==> config.mk <==
export PLATFORM = asap7
export DESIGN_NAME = stencil3x3_stream_filter
export DESIGN_NICKNAME = d
export VERILOG_FILES = /design/src/rtl/stencil3x3_stream_filter.sv
export SDC_FILE = /design/constraint.sdc
export NUM_CORES = 2
export LEC_CHECK = 0
export BUFFER_PORTS_ARGS = -buffer_cell BUFx2_ASAP7_75t_R
export CAP_MARGIN = 25
export CORE_MARGIN = 1.5
export CORE_UTILIZATION = 65
export CORNER = WC
export CTS_BUF_LIST = BUFx16f_ASAP7_75t_R
export DETAILED_ROUTE_END_ITERATION = 16
export GPL_ROUTABILITY_DRIVEN = 0
export PLACE_DENSITY = 0.84
export SYNTH_ARGS = -nofsm -noshare
export SYNTH_HDL_FRONTEND = slang
export SYNTH_SLANG_ARGS = --single-unit
==> constraint.sdc <==
# times in ps, capacitances in fF
create_clock -name clk -period 1730 [get_ports clk]
set_input_delay 173 -clock clk [delete_from_list [all_inputs] [get_ports clk]]
set_output_delay 173 -clock clk [all_outputs]
set_load 10 [all_outputs]
==> src/rtl/stencil3x3_stream_filter.sv <==
// Streaming 3x3 kernel filter over raster-order packed pixel words with valid/ready flow control.
// Two line buffers feed a 3x3-word window; a multiply / row-sum / total-clamp pipeline follows.
module stencil3x3_stream_filter #(
  parameter int PIX_W   = 8,
  parameter int PPW     = 2,
  parameter int FRAME_W = 128,
  parameter int FRAME_H = 128,
  parameter int ACC_W   = PIX_W + 6
) (
  input  logic                 clk,
  input  logic                 rst,
  input  logic [1:0]           mode,
  input  logic [PIX_W*PPW-1:0] s_data,
  input  logic                 s_valid,
  output logic                 s_ready,
  output logic [PIX_W*PPW-1:0] m_data,
  output logic                 m_valid,
  input  logic                 m_ready,
  output logic                 m_last,
  output logic                 busy
);
  localparam int DW     = PIX_W * PPW;
  localparam int WPL    = FRAME_W / PPW;
  localparam int NW     = WPL * FRAME_H;
  localparam int SLOT_W = $clog2(NW + WPL + 2);
  localparam int PTR_W  = $clog2(WPL);
  localparam int COL_W  = $clog2(WPL);
  localparam int ROW_W  = $clog2(FRAME_H);
  localparam int DL_W   = $clog2(WPL + 2);
  localparam logic signed [ACC_W-1:0] PIX_MAX = ACC_W'((1 << PIX_W) - 1);

  // state | meaning
  // IDLE  | waiting for the first word of a frame
  // RUN   | accepting frame words
  // DRAIN | injecting zero slots to flush the window, then waiting for m_last
  localparam logic [1:0] S_IDLE = 2'd0, S_RUN = 2'd1, S_DRAIN = 2'd2;

  logic [1:0]        state, mode_q;
  logic [SLOT_W-1:0] slot_idx;
  logic [DL_W-1:0]   drain_left;
  logic [COL_W-1:0]  oc_col;
  logic [ROW_W-1:0]  oc_row;
  logic [PTR_W-1:0]  lb_ptr;
  logic [DW-1:0]     lb1 [WPL];
  logic [DW-1:0]     lb2 [WPL];
  logic [DW-1:0]     win [3][3];
  logic [3*DW-1:0]   rowcat [3];
  logic              adv, acc, drain_slot, slot, formed;
  logic [DW-1:0]     slot_data;
  logic              w_v, w_last;
  logic [PPW-1:0]    w_bord, bord_nxt;

  logic signed [ACC_W-1:0] prod_nxt [PPW][3][3];
  logic signed [ACC_W-1:0] s1_prod [PPW][3][3];
  logic signed [ACC_W-1:0] s2_row [PPW][3];
  logic signed [ACC_W-1:0] tot [PPW];
  logic signed [ACC_W-1:0] norm [PPW];
  logic [PIX_W-1:0]        ctr_nxt [PPW];
  logic [PIX_W-1:0]        s1_ctr [PPW];
  logic [PIX_W-1:0]        s2_ctr [PPW];
  logic [PIX_W-1:0]        res [PPW];
  logic [PPW-1:0]          s1_bord, s2_bord;
  logic                    s1_v, s2_v, s1_last, s2_last;
  logic [DW-1:0]           data_nxt;

  assign adv        = !m_valid || m_ready;
  assign s_ready    = !rst && adv && (state != S_DRAIN);
  assign acc        = s_valid && s_ready;
  assign drain_slot = (state == S_DRAIN) && adv && (drain_left != '0);
  assign slot       = acc || drain_slot;
  assign slot_data  = acc ? s_data : '0;
  assign formed     = slot && (state != S_IDLE) && (slot_idx >= SLOT_W'(WPL + 1));
  assign busy       = (state != S_IDLE);

  function automatic logic signed [ACC_W-1:0] coef(input logic [1:0] m, input int r, input int c);
    logic ctr, adj;
    ctr = (r == 1) && (c == 1);
    adj = (r == 1) != (c == 1);
    case (m)
      2'd1:    coef = ctr ? ACC_W'(8) : ACC_W'(-1);
      2'd2:    coef = ctr ? ACC_W'(4) : (adj ? ACC_W'(2) : ACC_W'(1));
      2'd3:    coef = ctr ? ACC_W'(5) : (adj ? ACC_W'(-1) : ACC_W'(0));
      default: coef = '0;
    endcase
  endfunction

  always_ff @(posedge clk) begin
    if (rst) begin
      state      <= S_IDLE;
      mode_q     <= '0;
      slot_idx   <= '0;
      drain_left <= '0;
      oc_col     <= '0;
      oc_row     <= '0;
    end else begin
      if (slot) slot_idx <= (state == S_IDLE) ? SLOT_W'(1) : slot_idx + SLOT_W'(1);
      if (formed) begin
        if (oc_col == COL_W'(WPL - 1)) begin
          oc_col <= '0;
          oc_row <= oc_row + ROW_W'(1);
        end else begin
          oc_col <= oc_col + COL_W'(1);
        end
      end
      case (state)
        S_IDLE: if (acc) begin
          mode_q <= mode;
          oc_col <= '0;
          oc_row <= '0;
          state  <= S_RUN;
        end
        S_RUN: if (acc && slot_idx == SLOT_W'(NW - 1)) begin
          state      <= S_DRAIN;
          drain_left <= DL_W'(WPL + 1);
        end
        S_DRAIN: begin
          if (drain_slot) drain_left <= drain_left - DL_W'(1);
          if (m_valid && m_ready && m_last) state <= S_IDLE;
        end
        default: state <= S_IDLE;
      endcase
    end
  end

  // Line buffers delay by one line each; the window holds prev/cur/next words of three rows.
  always_ff @(posedge clk) begin
    if (rst) begin
      lb_ptr <= '0;
      for (int i = 0; i < WPL; i++) begin
        lb1[i] <= '0;
        lb2[i] <= '0;
      end
      for (int r = 0; r < 3; r++)
        for (int w = 0; w < 3; w++) win[r][w] <= '0;
    end else if (slot) begin
      lb1[lb_ptr] <= slot_data;
      lb2[lb_ptr] <= lb1[lb_ptr];
      lb_ptr      <= (lb_ptr == PTR_W'(WPL - 1)) ? '0 : lb_ptr + PTR_W'(1);
      for (int r = 0; r < 3; r++) begin
        win[r][0] <= win[r][1];
        win[r][1] <= win[r][2];
      end
      win[0][2] <= lb2[lb_ptr];
      win[1][2] <= lb1[lb_ptr];
      win[2][2] <= slot_data;
    end
  end

  always_comb begin
    bord_nxt = '0;
    for (int p = 0; p < PPW; p++)
      bord_nxt[p] = (oc_row == '0) || (oc_row == ROW_W'(FRAME_H - 1)) ||
                    (p == 0 && oc_col == '0) || (p == PPW - 1 && oc_col == COL_W'(WPL - 1));
  end

  always_comb begin
    for (int r = 0; r < 3; r++) rowcat[r] = {win[r][0], win[r][1], win[r][2]};
    for (int p = 0; p < PPW; p++) begin
      ctr_nxt[p] = win[1][1][DW-1-p*PIX_W -: PIX_W];
      for (int r = 0; r < 3; r++)
        for (int c = 0; c < 3; c++)
          prod_nxt[p][r][c] = coef(mode_q, r, c) *
                              $signed(ACC_W'(rowcat[r][3*DW-1-(PPW+p+c-1)*PIX_W -: PIX_W]));
    end
  end

  always_comb begin
    data_nxt = '0;
    for (int p = 0; p < PPW; p++) begin
      tot[p]  = s2_row[p][0] + s2_row[p][1] + s2_row[p][2];
      norm[p] = (mode_q == 2'd2) ? ($signed(tot[p] + ACC_W'(8)) >>> 4) : tot[p];
      if (s2_bord[p] || mode_q == 2'd0) res[p] = s2_ctr[p];
      else if (norm[p][ACC_W-1])        res[p] = '0;
      else if (norm[p] >= PIX_MAX)      res[p] = '1;
      else                              res[p] = norm[p][PIX_W-1:0];
      data_nxt[DW-1-p*PIX_W -: PIX_W] = res[p];
    end
  end

  always_ff @(posedge clk) begin
    if (rst) begin
      w_v     <= 1'b0;
      w_last  <= 1'b0;
      w_bord  <= '0;
      s1_v    <= 1'b0;
      s1_last <= 1'b0;
      s1_bord <= '0;
      s2_v    <= 1'b0;
      s2_last <= 1'b0;
      s2_bord <= '0;
      m_valid <= 1'b0;
      m_last  <= 1'b0;
      m_data  <= '0;
      for (int p = 0; p < PPW; p++) begin
        s1_ctr[p] <= '0;
        s2_ctr[p] <= '0;
        for (int r = 0; r < 3; r++) begin
          s2_row[p][r] <= '0;
          for (int c = 0; c < 3; c++) s1_prod[p][r][c] <= '0;
        end
      end
    end else if (adv) begin
      w_v <= formed;
      if (formed) begin
        w_last <= (oc_col == COL_W'(WPL - 1)) && (oc_row == ROW_W'(FRAME_H - 1));
        w_bord <= bord_nxt;
      end
      s1_v    <= w_v;
      s1_last <= w_last;
      s1_bord <= w_bord;
      s2_v    <= s1_v;
      s2_last <= s1_last;
      s2_bord <= s1_bord;
      m_valid <= s2_v;
      m_last  <= s2_v && s2_last;
      if (s2_v) m_data <= data_nxt;
      for (int p = 0; p < PPW; p++) begin
        s1_ctr[p] <= ctr_nxt[p];
        s2_ctr[p] <= s1_ctr[p];
        for (int r = 0; r < 3; r++) begin
          s2_row[p][r] <= s1_prod[p][r][0] + s1_prod[p][r][1] + s1_prod[p][r][2];
          for (int c = 0; c < 3; c++) s1_prod[p][r][c] <= prod_nxt[p][r][c];
        end
      end
    end
  end

endmodule

# [After elaboration in Yosys (flattened, before gate mapping)]
# Memory sizes are Yosys's and may differ from the RTL's. A register that Yosys moved wholly into a read port is not among the register bits.
# Cells that the tools add are included.
[classes] add_sub_neg=23 mul=18 n_div=0 magnitude_cmp=3 eq_ne=14 shifts=0 muxes=84 bitwise=37 reduce_logical=36
[ops] op="14-bit 2-to-1 mux" n=27
[ops] op="14-bit by 9-bit multiplier with 14-bit output" n=18
[ops] op="14-bit adder" n=16
[ops] op="16-bit 2-to-1 mux" n=12
[ops] op="8-bit 2-to-1 mux" n=10
[ops] op="6-bit 2-to-1 mux" n=11
[ops] op="14-bit case mux with 2 select lines" n=2
[ops] op="7-bit 2-to-1 mux" n=6
[ops] op="1-bit bitwise OR" n=37
[ops] op="16-bit OR reduction" n=2
[ops] op="14-bit by 5-bit adder with 14-bit output, second input constant" n=2
[ops] op="14-bit by 9-bit >= comparator with 1-bit output, second input constant" n=2
[ops] op="14-bit by 1-bit adder with 14-bit output, second input constant" n=1
[ops] op="14-bit by 13-bit equality test with 1-bit output, second input constant" n=1
[ops] op="14-bit by 7-bit >= comparator with 1-bit output, second input constant" n=1
[ops] op="7-bit case mux with 2 select lines" n=1
[ops] op="6-bit by 1-bit adder with 6-bit output, second input constant" n=2
[ops] op="6-bit equality test, second input constant" n=2
[ops] op="1-bit logical AND" n=12
[ops] op="4-bit case mux with 3 select lines" n=1
[ops] op="1-bit 2-to-1 mux" n=10
[ops] op="2-bit != test, second input constant" n=4
[ops] op="7-bit by 1-bit adder with 7-bit output, second input constant" n=1
[ops] op="7-bit equality test, second input constant" n=1
[ops] op="16 further kinds" n=33
[word_totals] register_bits=74 latch_bits=0 ramBits=2560 rom_bits=0 input_bits=22 output_inout_bits=20 wordCells=241 n_memories=7
[memory_table] name="lb1" depth=64 word_bits=16 read_ports=1 rd_clocked_by_memory_dff=1 wr=64 line_no="44" text="logic [DW-1:0] lb1 [WPL];"
[memory_table] name="lb2" depth=64 word_bits=16 read_ports=1 rd_clocked_by_memory_dff=1 wr=64 line_no="45" text="logic [DW-1:0] lb2 [WPL];"
[memory_table] name="s1_prod" depth=2 word_bits=126 read_ports=2 rd_clocked_by_memory_dff=0 wr=2 line_no="54" text="logic signed [ACC_W-1:0] s1_prod [PPW][3][3];"
[memory_table] name="win" depth=3 word_bits=48 read_ports=3 rd_clocked_by_memory_dff=0 wr=3 line_no="46" text="logic [DW-1:0] win [3][3];"
[memory_table] name="s2_row" depth=2 word_bits=42 read_ports=2 rd_clocked_by_memory_dff=0 wr=2 line_no="55" text="logic signed [ACC_W-1:0] s2_row [PPW][3];"
[memory_table] name="s1_ctr" depth=2 word_bits=8 read_ports=2 rd_clocked_by_memory_dff=0 wr=2 line_no="59" text="logic [PIX_W-1:0] s1_ctr [PPW];"
[memory_table] name="+1 memories"

# [Logic depth before layout (Yosys ltp)]
[logic_depth] depth_word=11 depth_mapped=24 mapped_depth_nobuf=24

# [Worst setup path before layout]
# No wires, ideal clock.
[synth_path] path_type="reg2reg" from="register mode_q[0]" to="memory s1_prod[1][119] in the netlist's numbering" setup_ps=8.5 arrival_time_ps=1207.5 required_time_ps=1721.5 setup_slack_ps=514.1 path_stages_with_launch=23 n_path_buf=9 synth_period_minus_slack_ps=1215.9 cell_sequence="DFFHQNx1 -> BUFx2 -> BUFx2 -> BUFx2 -> BUFx2 -> BUFx2 -> BUFx2 -> BUFx2 -> NOR2x1 -> AND2x2 -> FAx1 -> OR3x1 -> BUFx2 -> NAND2x1 -> FAx1 -> FAx1 -> INVx1 -> FAx1 -> XNOR2x2 -> XNOR2x2 -> XNOR2x2 -> OA211x2 -> BUFx2"
[synth_lines] element="start, declared" line_no="38" text="logic [1:0] state, mode_q;"
[synth_lines] element="start signal, assigned" line_no="107" text="mode_q <= mode;"
[synth_lines] element="end, declared" line_no="54"

==> reports/qor.yml <==
timing:
  setup_violations: 0
  fin_crit_sh_pct: 73.2
  grt_setup_unrepaired: "false"
  fmax_ghz: 0.790
  final-hold-violation-count: 0
  fin_setup_tns_ps: 0
  fin_crit_ps: 1266
  tightest_slew_ps: 313
  slew_headroom_pct: 2.31
  fin_ws_ps: 464
  maxSlewViolCount: 0
  skew_ps: 21.5
floorplan:
  ioPinCount: 42
  fp.dieH_um: 58.3
  start_util_pct: 65.4
  die_w_um: 58.3
  dieArea_um2: 3400
  rows: 204
  core_area_um2: 3050
routing:
  antenna_left: 0
  via_per_inst: 9.32
  routed_wl_um: 49000
  drtPass1Iterations: 5
  drcViolationCount: 0
  wire_per_inst_um: 3.24
  drt_iter0_markers: 4226
  via_count: 141000
critical_path:
  critPathKind: "register to register"
  crit_start: "mode_q[0]"
  rrSetupSlack_ps: 464
  r2r_start: "mode_q[0]"
  critPathMaxFanout: 46
  end_kind: "register"
  cp.required_ps: 1873
  crit_end: "s1_prod[0][7]"
  cp-start-kind: "register"
  reg2regPathDepth: 16
  reg2reg_to: "s1_prod[0][7]"
  worstPathArrival_ps: 1409
yosys:
  synth_area_leaders: "DFFHQNx1, OAI21x1, OR3x1, BUFx2, AO21x1"
  ys.warnings.count: 2
  synth_top_cell_by_area: "DFFHQNx1"
  synth_area_um2: 1990
  yosys-top-cells-count: "DFFHQNx1, BUFx2, OAI21x1"
  syn_nets: 16100
  yosysMostFrequentCell: "DFFHQNx1"
  synthArstFlopShare_pct: 0
  ys_seq_area_share_pct: 37.2
  avgSynthCellArea_um2: 0.126
  synth-seq-cells: 2538
  synth.top_cell.area_share_pct: 37.2
  ys.flop_type: "DFFHQNx1"
  syn_inst: 15800
  yosysUniqueCellTypes: 50
clocking:
  ctsResizeCount: 0
  cts_made_buffers: 146
  clock_sinks: 2538
  clockBufferDepth: 4
  cts_htree_levels: 4
  cts.clk_slew.worst_paths_ps: 23
  cts-hold-fix-buffers: 0
  clk_latency_ps: 163
  cts_tree: "done"
  cts-root-buf: "BUFx16f"
  cts_setup_buffers: 0
placed_design:
  dp_hpwl_um: 30900
  placed_cell_area_um2: 1900
  dp_cells: 14900
  portBuffers: 41
  pre_cts_ws_ps: 496
grt:
  grt_pass1_vias: 120000
  grt_max_degree: 105
  track_usage_pct: 16.6
  grt_pass1_wl_um: 71600
  overflow: 0
flow_run:
  cap_violations: 0
finish:
  fillers: 15200
  final_layout_size_suffix_gt1_share_pct: 27.6
  final_nets: 14700
  syn_to_final_growth_pct: -1.43
  diodes: 0
  regArea_um2: 740
  finalInstanceArea_um2: 1960
  fin_cells: 15100
  multiInputGateArea_um2: 1060
pwr:
  p_comb_share_pct: 14.9
  power_frac_clock_pct: 35.4
  vdd_drop_max_mv: 0.897
  pwr-share-seq_pct: 49.6
  intPower_w: 0.00208
  pwr_density_cell_nw_per_um2: 1450
  power.total_w: 0.00285
  sw_frac_of_total_pct: 26.1
  p_leak_nw: 28400
  power_switching_w: 0.000745
run_status:
  outcome: "completed"
hold_path:
  min_path_type: "input port to register"
-- power groups by stage --
stage | clock network, W | logic (W) | registers (W)
floorplan | 0 | 0.000388 | 0.00146
global placement | 0 | 0.000417 | 0.00146
detailed placement | 0 | 0.000419 | 0.00146
CTS | 0.00100 | 0.000420 | 0.00142
global route | 0.00104 | 0.000440 | 0.00142
finish | 0.00101 | 0.000426 | 0.00142
-- stage by stage --
stage | utilization, % | hold WS, ps
2_1_floorplan | - | 74.3
4_1_cts | 64.4 | 44.0
3_5_place_dp | 62.5 | 78.0
6_report | 64.4 | 67.5
3_3_place_gp | 62.5 | 76.7
5_1_grt | 64.4 | 57.7
-- worst max-delay path: stages (launching register included) --
cell and delay (ps):
DFFHQNx3 182, INVx3 116, NAND2x1 100, BUFx5 111, NAND2x1 74, BUFx2 88, AND3x1 63, XOR2x2 48
FAx1 89, OR2x2 56, FAx1 36, INVx1 32, FAx1 41, XNOR2x2 67, XNOR2x2 44, XNOR2x2 51
AO22x1 39
-- final cells by class --
type                       instances  share of cell area [%]
sequential                      2538                    37.7
clock buffer                     161                    2.63
clock inverter                    95                   0.344
inverter                        1280                    2.87
timing repair buffer             366                    1.71
multi-input combinational      10100                    53.8
tap                              614                   0.912
-- how the worst min path moves through the flow --
stage | start | cells after the start | to
detailed placement | s1_prod[0][17] | 1 | s1_prod[0][17]
global route | rst | 2 | drain_left[2]
CTS | rst | 2 | drain_left[2]
global placement | s1_prod[1][45] | 1 | s1_prod[1][45]
floorplan | s1_prod[1][45] | 1 | s1_prod[1][45]
finish | rst | 2 | w_bord[1]
-- metal layers --
metal	vias to the layer above	GRT usage [%]	routed length (um)
M5	32	2.81	1330
M3	12800	32.6	23100
M7	-	0	0
M6	0	0	50
M4	823	6.07	9500
M2	77300	39.5	15000
M1	50100	-	-
-- sequential cells by signal, summed over array words and instances (netlist names), 2 cells and up, named ones only --
| register | flops |
|---|---|
| drain_left | 7 |
| lb1 | 1024 |
| lb2 | 1024 |
| lb_ptr | 6 |
| m_data | 16 |
| mode_q | 2 |
| oc_col | 6 |
| oc_row | 7 |
| s1_bord | 2 |
| s1_ctr | 16 |
| s1_prod | 174 |
| s2_bord | 2 |
| s2_ctr | 16 |
| s2_row | 84 |
| slot_idx | 14 |
| state | 2 |
| w_bord | 2 |
| win | 120 |
-- cells by family after synthesis --
kind of cell / count (synthesis) / share of synthesized area, %
fa+ha+maj: 318 / 3.03
compound gates: 5557 / 30.2
buf+inv: 3181 / 9.79
flops: 2538 / 37.2
simple gates: 3881 / 17.2
xor+xnor: 329 / 2.65
-- cells in the final DEF (no fill, tap or decap), drive strengths merged, types with 9 or more instances in the layout --
master  count
AND2      567
AND3      234
AND4       27
AND5       10
AO21     1411
AO22       52
AO221      30
AO31       10
AO32       52
AO33       10
AOI21      69
AOI211     34
BUF       527
DFFHQN   2538
FA        255
INV      1372
MAJ        63
NAND2     883
NAND3      14
NOR2      225
OA21     1080
OA211    1017
OA22        9
OAI21    1716
OAI22      31
OR2       262
OR3      1612
OR4        38
XNOR2     228
XOR2      101
No activity file was read; power rests on OpenSTA's default activity.
